--- src/rtl/instruction_fetch.sv ---
// Instruction fetch front end: reads two consecutive bytes from a synchronous
// byte ROM, assembles a 16-bit word and hands it to decode over valid/ready.
module instruction_fetch #(
  parameter int ADDRESS_WIDTH = 4,
  parameter int DATA_WIDTH    = 8
) (
  input  logic                      clk,
  input  logic                      rst,
  output logic [ADDRESS_WIDTH-1:0]  rom_addr,
  input  logic [DATA_WIDTH-1:0]     rom_data,
  output logic [2*DATA_WIDTH-1:0]   instr,
  output logic [ADDRESS_WIDTH-1:0]  instr_pc,
  output logic [ADDRESS_WIDTH-1:0]  instr_next_ip,
  output logic                      instr_valid,
  input  logic                      instr_ready,
  input  logic                      redirect_valid,
  input  logic [ADDRESS_WIDTH-1:0]  redirect_addr
);

  typedef enum logic [1:0] {
    REQ_HI,
    REQ_LO,
    WAIT_LO,
    VALID
  } state_t;

  state_t                   state_q, state_d;
  logic [ADDRESS_WIDTH-1:0] pc;
  logic [ADDRESS_WIDTH-1:0] pc_plus1;
  logic [DATA_WIDTH-1:0]    hi_byte;
  logic                     handshake;

  assign pc_plus1      = pc + ADDRESS_WIDTH'(1);
  assign instr_next_ip = instr_pc + ADDRESS_WIDTH'(2);
  assign rom_addr      = (state_q == REQ_HI) ? pc : pc_plus1;
  assign handshake     = instr_valid & instr_ready;

  always_comb begin
    state_d = state_q;
    unique case (state_q)
      REQ_HI:  state_d = REQ_LO;
      REQ_LO:  state_d = WAIT_LO;
      WAIT_LO: state_d = VALID;
      VALID:   if (handshake) state_d = REQ_HI;
      default: state_d = REQ_HI;
    endcase
    // A redirect abandons whatever fetch is in flight, from any state.
    if (redirect_valid) state_d = REQ_HI;
  end

  always_ff @(posedge clk) begin
    if (rst) begin
      state_q     <= REQ_HI;
      pc          <= '0;
      hi_byte     <= '0;
      instr       <= '0;
      instr_pc    <= '0;
      instr_valid <= 1'b0;
    end else begin
      state_q <= state_d;
      if (redirect_valid) begin
        pc          <= redirect_addr;
        instr_valid <= 1'b0;
      end else begin
        unique case (state_q)
          REQ_LO: hi_byte <= rom_data;
          WAIT_LO: begin
            instr       <= {hi_byte, rom_data};
            instr_pc    <= pc;
            instr_valid <= 1'b1;
          end
          VALID: begin
            if (handshake) begin
              instr_valid <= 1'b0;
              pc          <= pc + ADDRESS_WIDTH'(2);
            end
          end
          default: ;
        endcase
      end
    end
  end

endmodule

--- config.mk ---
export PLATFORM = ihp-sg13g2
export DESIGN_NAME = instruction_fetch
export DESIGN_NICKNAME = d
export VERILOG_FILES = /design/src/rtl/instruction_fetch.sv
export SDC_FILE = /design/constraint.sdc
export NUM_CORES = 1
export LEC_CHECK = 0
export BUFFER_PORTS_ARGS = -buffer_cell sg13g2_buf_2
export CORE_MARGIN = 35
export CORE_UTILIZATION = 43
export CTS_CLUSTER_DIAMETER = 50
export DETAILED_ROUTE_END_ITERATION = 10
export GPL_TIMING_DRIVEN = 0
export HOLD_SLACK_MARGIN = 0.06
export PLACE_DENSITY = 0.7
export SLEW_MARGIN = 20
export SYNTH_ARGS = -nofsm -noshare
export SYNTH_HDL_FRONTEND = slang
export SYNTH_SLANG_ARGS = --single-unit
--- constraint.sdc ---
create_clock -name clk -period 0.8 [get_ports clk]
set_input_delay 0 -clock clk [delete_from_list [all_inputs] [get_ports clk]]
set_output_delay 0 -clock clk [all_outputs]
set_load 0.05 [all_outputs]
== Word level (Yosys, flattened, before mapping) ==
Index checks and enable logic that the tools add are counted.

* Register bits: 35
* Latch bits: 0
* RAM bits: 0
* ROM bits: 0
* Input bits: 16
* Logic and storage cells: 32
* Memories: 0

* $add $sub $neg: 3
* Multipliers: 0
* Divide/modulo/power cells: 0
* $lt $le $gt $ge: 0
* Equal/unequal tests: 4
* Shifts and indexed selects: 0
* Mux-type cells: 8
* Bitwise gates (word level): 2
* Reductions and logical operators: 9

{| class="wikitable"
|+ Operator list
! cell !! count
|-
| 4-bit 2-to-1 mux || 4
|-
| 4-bit by 2-bit adder with 4-bit output (second input constant) || 2
|-
| 2-bit case mux with 4 select lines || 1
|-
| 2-bit AND reduction || 4
|-
| 2-bit nonzero test || 3
|-
| 4-bit by 1-bit adder with 4-bit output (second input constant) || 1
|-
| 2-bit equality test (second input constant) || 2
|-
| 2-bit by 1-bit equality test with 1-bit output (second input constant) || 1
|-
| 2-bit zero test || 1
|-
| 2-bit 2-to-1 mux || 1
|-
| 2-bit inequality test (second input constant) || 1
|-
| 1-bit case mux with 2 select lines || 1
|-
| 2-bit OR reduction || 1
|-
| 1-bit bitwise AND || 1
|-
| 1-bit 2-to-1 mux || 1
|-
| 1-bit NOT || 1
|}

== Logic depth before layout (Yosys ltp) ==
Gate-level depths: netlist (run 1).

* Depth after elaboration: 4
* Depth in mapped cells: 5

== Worst setup path after synthesis (run 1) ==
OpenSTA, ideal clock, no wires.

* Path kind: register to register
* Start: reg instr_valid
* End: reg pc[3]
* Arrival: 820 ps
* Path slack: -145 ps
* Cell stages (with the launch flop): 5
* Path buffers: 1
* Clock period less this slack: 945 ps
* Cells stage by stage: dfrbpq_1 and4_1 buf_8 and4_1 nor4_2

* Cells in the longest elaborated chain, start to end: 3

{| class="wikitable"
|+ RTL lines
! what !! RTL line !! source
|-
| start: declaration || 14 || <nowiki>output logic instr_valid,</nowiki>
|-
| start signal: assignment || 58 || <nowiki>instr_valid <= 1'b0;</nowiki>
|-
| start signal: assignment || 63 || <nowiki>instr_valid <= 1'b0;</nowiki>
|-
| start signal: assignment || 70 || <nowiki>instr_valid <= 1'b1;</nowiki>
|-
| 1-bit bitwise AND || 36 || <nowiki>assign handshake = instr_valid & instr_ready;</nowiki>
|-
| 2-bit nonzero test (no source line) || -- ||
|-
| 2-bit AND reduction (no source line) || -- ||
|-
| end signal: assignment || 62 || <nowiki>pc <= redirect_addr;</nowiki>
|-
| end signal: assignment || 75 || <nowiki>pc <= pc + ADDRESS_WIDTH'(2);</nowiki>
|-
| end: declaration || 28 || <nowiki>logic [ADDRESS_WIDTH-1:0] pc;</nowiki>
|}

Every way passes these cells.
A chain may end at the register's enable or synchronous reset.

== Worst setup path in the final report (run 1) ==
* Start: reg state_q[1]
* End: out rom_addr[2]

* Cells in the longest elaborated chain, start to end: 2

{| class="wikitable"
|+ RTL lines
! what !! RTL line !! source
|-
| start: declaration || 27 || <nowiki>state_t state_q, state_d;</nowiki>
|-
| start signal: assignment || 60 || <nowiki>state_q <= state_d;</nowiki>
|-
| 2-bit zero test || 35 || <nowiki>assign rom_addr = (state_q == REQ_HI) ? pc : pc_plus1;</nowiki>
|-
| 4-bit 2-to-1 mux || 35 ||
|-
| end: declaration || 9 || <nowiki>output logic [ADDRESS_WIDTH-1:0] rom_addr,</nowiki>
|}

Every way passes these cells.

==> run_results.csv, run 1 <==
group,metric,value,unit
run_status,status,"finished with violations",
run_status,violations,"setup timing",
place,gp_congestion,0.513,
setup_path,reg2reg_to,"pc[3]",
clocking,insertion_delay,0.22,ns
hold_path,hold_path_end,"instr[1]",
setup_path,end_kind,"output pin",
drt,firstDrtPassIters,4,
sta,skew,0.00313,ns
place,dp_hpwl,6120,µm
floorplan,taps,0,
power,finalPower,3.74,mW
setup_path,startpoint_type,"flop",
power,leakagePower,188,nW
setup_path,reg2reg_from,"state_q[1]",
grt,grt-ovfl-total,0,
sta,layout_setup_ws,-0.207,ns
floorplan,fp.dieH,156,µm
floorplan,ios,45,
setup_path,crit_type,"flop to output pin",
clocking,clock_sinks,35,
yosys,avgSynthCellArea,17.2,µm²
setup_path,reg2reg_slack,-0.19,ns
yosys,synth_top_area_frac,0.539,
cells_and_area,final_cell_area,0.00474,mm²
hold_path,min_from,"rst",
yosys,synth_top_flop_cell,"dfrbpq_1",
hold_path,hold_depth,3,
cells_and_area,fin_nets,331,
sta,drv_fanout,0,
yosys,synth_area_leaders,"dfrbpq_1 54%, a21oi_1 9.1%, nand3_1 8.3%, o21ai_1 8.3%, buf_8 3.0%",
sta,max_freq,993,MHz
sta,maxSlewViolCount,0,
sta,relSlewSlack,0.926,
yosys,netlist.top_cell.by_area,"dfrbpq_1",
yosys,yosys_warnings,1,
drt,wl_per_cell,26.0,µm
cells_and_area,drive_above_1_share,0.294,
grt,track_usage,0.0461,
sta,finalCritPeriodShare,1.26,
sta,timing_hold_violations_final,0,
power,power_density,790,mW/mm²
grt,grt_max_degree,9,
yosys,seq_area_frac_synth,0.539,
cells_and_area,multi_input_area,0.00123,mm²
cells_and_area,register_area,0.00172,mm²
floorplan,die_w,156,µm
yosys,syn_inst,185,
sta,tightestPinTransition,0.184,ns
setup_path,cp_max_fo,3,
drt,finalWirelength,8320,µm
yosys,synth_most_common_cell,"dfrbpq_1",
clocking,clkSlewWorstSetupHoldPaths,0.04,ns
floorplan,rows,22,
clocking,cts_root_buffer,"buf_4",
place,placed_area,0.00393,mm²
setup_path,critPathArrivalTime,1.01,ns
floorplan,core_area,0.00715,mm²
yosys,syn-cell-area,0.00318,mm²
clocking,cts_made_buffers,9,
grt,antenna_found_initial,0,
cells_and_area,diodes,0,
floorplan,die_area,0.0243,mm²
clocking,cts.path.max_buffers,2,
sta,finalSetupTns,-4.00,ns
drt,wl_metal2,4800,µm
place,place_inst,277,
flow_run,max_cap_violations,0,
floorplan,start_util,0.445,
sta,rsz0062_at_grt,"true",
yosys,yosys-top-cells-count,"35 x dfrbpq_1, 32 x a21oi_1, 29 x nand3_1, 29 x o21ai_1",
grt,grt_pass1_wl,12300,µm
drt,route.metal4.wl,207,µm
hold_path,min_path_type,"input port to flop",
cells_and_area,area_delta_synth_final,49.0,%
clocking,cts_tree,"done",
drt,drt-initial-drc-count,79,
sta,fin_crit,1.01,ns
cells_and_area,final_cell_count_no_fill,320,
power,ir_drop,6.67,mV
drt,wl_metal3,3290,µm
yosys,ys_types,29,
setup_path,required,0.80,ns
cells_and_area,nFillCells,352,
drt,viasPerCell,5.45,
clocking,htreeDepth,3,
sta,setup_viol,37,
sta,worst_hold_slack,0.0798,ns
drt,drc_errors,0,
drt,postRouteAntennaNets,0,
drt,routed-via-count,1744,
setup_path,reg2reg_depth,7,
place,port-buffer-count,43,
yosys,ys_seq_elements,35,
grt,grt_pass1_vias,1803,
state kept, by name (all words and copies together), names as in the netlist:
name	count
state_q	2
instr	16
instr_pc	4
pc	4
hi_byte	8
instr_valid	1
critical path: stages, from the launching register on:
cell      delay (ns)
dfrbpq_2        0.20
buf_8           0.07
or2_2           0.09
nand3_1         0.15
xnor2_1         0.16
buf_8           0.11
per-stage QoR:
stage,utilization,worst slack [ns]
6_report,0.664,-0.207
5_1_grt,0.664,-0.264
4_1_cts,0.653,-0.157
3_5_place_dp,0.550,-0.426
3_3_place_gp,0.535,-0.0720
2_1_floorplan,-,-0.0303
how the worst max path moves through the flow:
stage	from	cells past startpoint	endpoint
after floorplan	instr_valid	4	pc[3]
after global placement	state_q[0]	4	hi_byte[3]
after detailed placement	state_q[1]	7	instr_pc[3]
after CTS	state_q[1]	5	rom_addr[3]
after global routing	state_q[1]	5	rom_addr[2]
final	state_q[1]	5	rom_addr[2]
cell type report:
class,count,share of cell area
Sequential cell,35,0.363
Multi-Input combinational cell,124,0.260
Timing Repair Buffer,86,0.238
Tie cell,35,0.0536
Buffer,18,0.0421
Clock buffer,11,0.0306
Inverter,6,0.00727
Clock inverter,5,0.00574
kinds of logic (layout without fill, tap and decap cells):
kind of cell,Yosys count,in the layout,synth area share
AOI/OAI and AO/OA,65,65,0.192
xor gates and xnor gates,7,7,0.0319
buffers and inverters,25,126,0.0804
DFF,35,35,0.539
other,1,35,0.00228
and+or+nand+nor,52,52,0.155
repair_timing:
action / CTS / global route
pin swaps: 30 / 26
hold endpoints to repair: 22 / 0
hold buffers: 16 / 0
gates resized for setup: 39 / 10
setup endpoints to repair: 38 / 40
setup buffers: 9 / 3
power breakdown:
group | internal (mW) | switching (mW) | total [mW]
registers | 2.41 | 0.0196 | 2.43
logic | 0.202 | 0.222 | 0.425
clock network | 0.459 | 0.433 | 0.891
layout by cell type, fill, tap and decap left out, types with 6 or more instances in the layout:
cell | Yosys | layout
dlygate4sd3_1 | 0 | 16
xnor2_1 | 6 | 6
dfrbpq_1 | 35 | 31
buf_2 | 7 | 50
a21oi_1 | 32 | 31
buf_4 | 1 | 11
o21ai_1 | 29 | 29
tiehi | 1 | 35
inv_1 | 6 | 10
nand2_1 | 6 | 6
buf_8 | 4 | 15
nand3_1 | 29 | 29
buf_1 | 7 | 21
per-layer routing:
metal / up-vias / GRT usage / share of wire
Metal2: 789 / 0.127 / 0.58
Metal3: 46 / 0.0647 / 0.40
Metal1: 907 / - / -
Metal4: 2 / 0 / 0.025
Metal5: - / 0 / 0.0022
Power figures use the tool's default switching activity.
==> run 2: changes to the inputs <==
CTS_BUF_LIST = sg13g2_buf_8   (was not set)
==> run 2 against run 1 <==
The flow still finishes with violations (setup timing); sequential power about the same; die area unchanged; non-clock buffer count decreased by 9; utilization decreased by 0.99 points; total power increased by 12%; clock-buffer cell count decreased by 2; clock skew decreased by 0.00076 ns; sequential share of layout area increased by 0.51 points; register-to-register slack improved by 0.06 ns; setup slack improved by 0.080 ns; critical path type is now flop to flop; largest cell class unchanged; highest routed layer is now Metal4.
==> run_results.csv, run 2 (synthesized netlist as in run 1, its figures left out) <==
group,metric,value,unit
cells_and_area,diodes,0,
clocking,insertion_delay,0.17,ns
grt,grt_pass1_wl,12100,µm
sta,finalCritPeriodShare,1.16,
floorplan,core_area,0.00715,mm²
drt,finalWirelength,8130,µm
drt,firstDrtPassIters,4,
cells_and_area,utilization,0.654,
drt,viasPerCell,5.58,
cells_and_area,top_register,"instr",
clocking,clock_sinks,35,
setup_path,required,0.84,ns
grt,grt_util_metal4,0,
sta,relSlewSlack,0.920,
sta,rsz0062_at_grt,"true",
grt,metal3_usage,0.0645,
cells_and_area,fin_nets,322,
drt,postRouteAntennaNets,0,
grt,grt_max_degree,9,
grt,grt-ovfl-total,0,
cells_and_area,final_cell_area,0.00467,mm²
clocking,cts.path.max_buffers,2,
floorplan,rows,22,
place,placed_area,0.00393,mm²
cells_and_area,area_delta_synth_final,46.8,%
sta,maxSlewViolCount,0,
setup_path,cpPeakStageDelay,0.19,ns
sta,timing_hold_violations_final,0,
drt,wl_per_cell,26.1,µm
setup_path,cp_slowest_cell,"dfrbpq_2",
run_status,status,"finished with violations",
cells_and_area,final_cell_mix,"46 x buf_2, 35 x tiehi, 32 x dfrbpq_1",
power,ir_drop,7.21,mV
sta,drv_fanout,0,
setup_path,cp_max_fo,8,
floorplan,die_w,156,µm
setup_path,crit_top_cell,"buf_8",
setup_path,crit_type,"flop to flop",
place,port-buffer-count,43,
run_status,violations,"setup timing",
setup_path,critPathArrivalTime,0.97,ns
clocking,cts_made_buffers,9,
clocking,cts_tree,"done",
grt,gr-max-usage-layer,"Metal2",
setup_path,startpoint_type,"flop",
grt,use_metal2,0.124,
sta,tightestPinTransition,0.201,ns
drt,routed-via-count,1734,
floorplan,start_util,0.445,
place,gp_congestion,0.513,
power,leakagePower,191,nW
setup_path,end_kind,"flop",
hold_path,min_path_type,"input port to flop",
sta,max_freq,1080,MHz
cells_and_area,largest_register_ffs,16,
cells_and_area,drive_above_1_share,0.286,
floorplan,fp.dieH,156,µm
sta,skew,0.00237,ns
power,power_density,898,mW/mm²
sta,fin_crit,0.927,ns
setup_path,crit_chain,"buf_8, nor2b_2, buf_8, buf_16, nand3_1, a21oi_1",
grt,grt_pass1_vias,1797,
cells_and_area,reg_top3,"instr: 16 flops, hi_byte: 8 flops",
cells_and_area,nFillCells,361,
flow_run,max_cap_violations,0,
floorplan,die_area,0.0243,mm²
grt,track_usage,0.0456,
drt,drt-initial-drc-count,74,
floorplan,taps,0,
sta,layout_setup_ws,-0.127,ns
clocking,cts_root_buffer,"buf_8",
clocking,clkSlewWorstSetupHoldPaths,0.03,ns
sta,setup_viol,35,
drt,drc_errors,0,
clocking,htreeDepth,3,
floorplan,ios,45,
cells_and_area,layout_commonest_cell,"buf_2",
place,dp_hpwl,6120,µm
grt,antenna_found_initial,0,
==> run 2: final cells by class <==
class / count / area [µm²] / area share
inverters: 6 / 34.5 / 0.00738
multi-input cells: 124 / 1240 / 0.265
repair buffers: 78 / 985 / 0.211
plain buffers: 17 / 191 / 0.0408
clock buffers: 9 / 212 / 0.0455
clock inverters: 7 / 38.1 / 0.00816
tie cells: 35 / 254 / 0.0544
flip-flops and latches: 35 / 1720 / 0.368
==> run 2: power by group <==
part | internal [mW] | switching [mW]
logic | 0.181 | 0.218
registers | 2.42 | 0.0206
clock network | 0.851 | 0.508
==> run 2: per-layer routing <==
layer / share of wire / vias to the layer above / wire, µm
Metal1: - / 892 / -
Metal2: 0.60 / 818 / 4850
Metal5: 0 / - / 0
Metal4: 0.012 / 0 / 94
Metal3: 0.39 / 24 / 3180
==> run 2: what timing repair did <==
item	in CTS	in global routing
pin swaps	25	13
hold endpoints to repair	20	0
setup buffers	7	1
resized for setup	35	8
hold buffers	12	0
setup endpoints to repair	38	38
==> run 2: critical path: cells and delay by family (launching register included) <==
kind,cells,cell delay (ns)
compound gates,1,0.09
buf+inv,3,0.27
flops,1,0.19
simple gates,2,0.26
==> run 2: final timing paths <==
path | end | slack (ns) | from | cells after the start
setup / recovery | instr_pc[3] | -0.13 | state_q[1] | 6
hold / removal | state_q[0] | 0.1 | instr_ready | 4
setup reg to reg | instr_pc[3] | -0.13 | state_q[1] | 6
hold reg to reg | instr[9] | 0.31 | instr[9] | 2
==> run 2: stage by stage <==
stage          hold WS (ns)  setup TNS [ns]  worst slack, ns  power, mW  cells
3_3_place_gp          0.179          -0.894          -0.0720       2.72    262
3_5_place_dp          0.194          -11.03           -0.426       2.74    277
6_report             0.0985           -2.83           -0.127       4.19    311
2_1_floorplan         0.109         -0.0359          -0.0303       2.64    219
5_1_grt              0.0960           -4.58           -0.197       4.31    311
4_1_cts              0.0783           -2.17           -0.104       4.20    311
==> run 3: changes to the inputs <==
REMOVE_ABC_BUFFERS = 1   (was not set)
==> run 3 against run 2 <==
The flow still finishes with violations (setup timing); register-to-register slack barely moved; largest power group unchanged; final cell count shrank 1.9%; global-route usage decreased by 0.20 points; die area is the same.
==> run_results.csv, run 3 (synthesized netlist as in run 1, its figures left out) <==
group,metric,value,unit
run_status,violations,"setup timing",
place,dp_hpwl,5760,µm
sta,rsz0062_at_grt,"true",
floorplan,rows,22,
power,swShare,0.174,
drt,routed-via-count,1657,
clocking,insertion_delay,0.17,ns
cells_and_area,reg_top3,"instr: 16 flops, hi_byte: 8 flops",
clocking,htreeDepth,3,
sta,max_freq,1080,MHz
floorplan,core_area,0.00715,mm²
setup_path,reg2reg_from,"state_q[0]",
floorplan,start_util,0.445,
place,port-buffer-count,44,
run_status,status,"finished with violations",
sta,drv_fanout,0,
place,gp_congestion,0.506,
drt,finalWirelength,7890,µm
grt,grt_pass1_vias,1681,
setup_path,critPathArrivalTime,0.96,ns
setup_path,cpPeakStageDelay,0.19,ns
clocking,clock_sinks,35,
drt,wl_metal3,3280,µm
grt,antenna_found_initial,0,
cells_and_area,top_register,"instr",
drt,viasPerCell,5.43,
floorplan,die_w,156,µm
cells_and_area,diodes,0,
cells_and_area,layout_commonest_cell,"buf_2",
drt,postRouteAntennaNets,0,
clocking,clkSlewWorstSetupHoldPaths,0.03,ns
floorplan,taps,0,
floorplan,fp.dieH,156,µm
drt,route.metal4.wl,121,µm
setup_path,reg2reg_depth,7,
drt,firstDrtPassIters,4,
power,power_density,909,mW/mm²
hold_path,hold_path_end,"state_q[0]",
cells_and_area,drive_above_1_share,0.292,
clocking,cts_made_buffers,9,
grt,grt-ovfl-total,0,
setup_path,required,0.84,ns
power,leakagePower,194,nW
sta,finalSetupTns,-2.60,ns
power,power.internal,3.44,mW
setup_path,crit_top_cell,"buf_8",
setup_path,startpoint_type,"flop",
grt,track_usage,0.0436,
sta,relSlewSlack,0.914,
drt,wl_per_cell,25.9,µm
place,place_ws,-0.550,ns
power,p_comb_frac,0.094,
sta,maxSlewViolCount,0,
setup_path,cp_num_buf_inv,4,
setup_path,crit_chain,"buf_8, buf_8, nor2b_2, buf_2, buf_8, nand3_1, a21oi_1",
cells_and_area,utilization,0.640,
setup_path,reg2reg_to,"instr[5]",
grt,grt_pass1_wl,11500,µm
sta,skew,0.00136,ns
hold_path,min_from,"instr_ready",
sta,tightestPinTransition,0.214,ns
sta,fin_crit,0.923,ns
clocking,cts_tree,"done",
power,power_frac_seq,0.586,
clocking,cts.path.max_buffers,2,
cells_and_area,final_cell_count_no_fill,305,
setup_path,crit_family,"buffers and inverters",
clocking,cts_root_buffer,"buf_8",
drt,drc_errors,0,
drt,wl_metal2,4460,µm
cells_and_area,area_delta_synth_final,43.8,%
grt,grt_max_degree,9,
power,power_switching,722,µW
power,finalPower,4.16,mW
sta,layout_setup_ws,-0.123,ns
power,clock_power_share,0.320,
power,ir_drop,6.41,mV
drt,drt-initial-drc-count,103,
setup_path,reg2reg_slack,-0.12,ns
cells_and_area,fin_nets,318,
setup_path,end_kind,"flop",
setup_path,crit_type,"flop to flop",
place,place_inst,269,
sta,timing_hold_violations_final,0,
setup_path,cp_slowest_cell,"dfrbpq_2",
hold_path,min_path_type,"input port to flop",
cells_and_area,final_cell_mix,"46 x buf_2, 35 x tiehi, 33 x dfrbpq_1, 30 x a21oi_1",
hold_path,hold_depth,4,
sta,finalCritPeriodShare,1.15,
cells_and_area,largest_register_ffs,16,
setup_path,cp_max_fo,8,
floorplan,ios,45,
sta,setup_viol,36,
flow_run,max_cap_violations,0,
floorplan,die_area,0.0243,mm²
## run 3: cell types whose count changed in the layout (fill, tap and decap cells not counted), moves of 2 or more
cell	delta
buf_1	-5
buf_4	+3
buf_16	-2
inv_1	-2
## run 3: metrics by stage
| step | hold slack [ns] | cell area [µm²] |
|---|---|---|
| final | 0.0999 | 4580 |
| after floorplan | 0.0527 | 3210 |
| after detailed placement | 0.151 | 3790 |
| after global routing | 0.103 | 4580 |
| after CTS | 0.0814 | 4460 |
| after global placement | 0.180 | 3610 |
## run 3: routing by layer
metal   up-vias  GRT usage  part of all wire
Metal5        -          0            0.0043
Metal3       23     0.0624              0.42
Metal2      745      0.118              0.57
Metal1      885          -                 -
Metal4        4          0             0.015
## run 3: worst max-delay path by stage
| stage | cells after the start | to | slack, ns | start |
|---|---|---|---|---|
| after detailed placement | 9 | pc[3] | -0.55 | redirect_valid |
| after floorplan | 3 | instr[0] | -0.17 | state_q[0] |
| after global placement | 3 | instr[12] | -0.48 | state_q[0] |
| final | 7 | instr[5] | -0.12 | state_q[0] |
| after global routing | 5 | rom_addr[3] | -0.17 | state_q[0] |
| after CTS | 5 | rom_addr[3] | -0.13 | state_q[0] |
## run 3: repair_timing
item | in CTS | in global routing
pin swaps | 15 | 21
hold buffers | 13 | 0
setup endpoints to repair | 39 | 39
gates resized for setup | 39 | 13
setup buffers | 6 | 7
endpoints found under the hold margin | 21 | 0
## run 3: final cells by class
cell class | count | area, µm²
multi-input cells | 124 | 1240
repair buffers | 91 | 1090
inverters | 6 | 34.5
tie cells | 35 | 254
fillers | 358 | 2570
flip-flops and latches | 35 | 1720
clock inverters | 5 | 27.2
clock buffers | 9 | 212
## run 3: power by group through the flow
stage	registers, mW	clock network [mW]	logic (mW)
2_1_floorplan	2.47	0	0.123
3_3_place_gp	2.46	0	0.233
3_5_place_dp	2.45	0	0.270
4_1_cts	2.44	1.36	0.365
5_1_grt	2.44	1.42	0.420
6_report	2.44	1.33	0.392
## run 3: worst register-to-register path: cells and delay by family, from the launching register on
kind | cells | stage delay, ns
compound gates | 1 | 0.08
buf+inv | 4 | 0.35
simple gates | 2 | 0.18
flops | 1 | 0.19
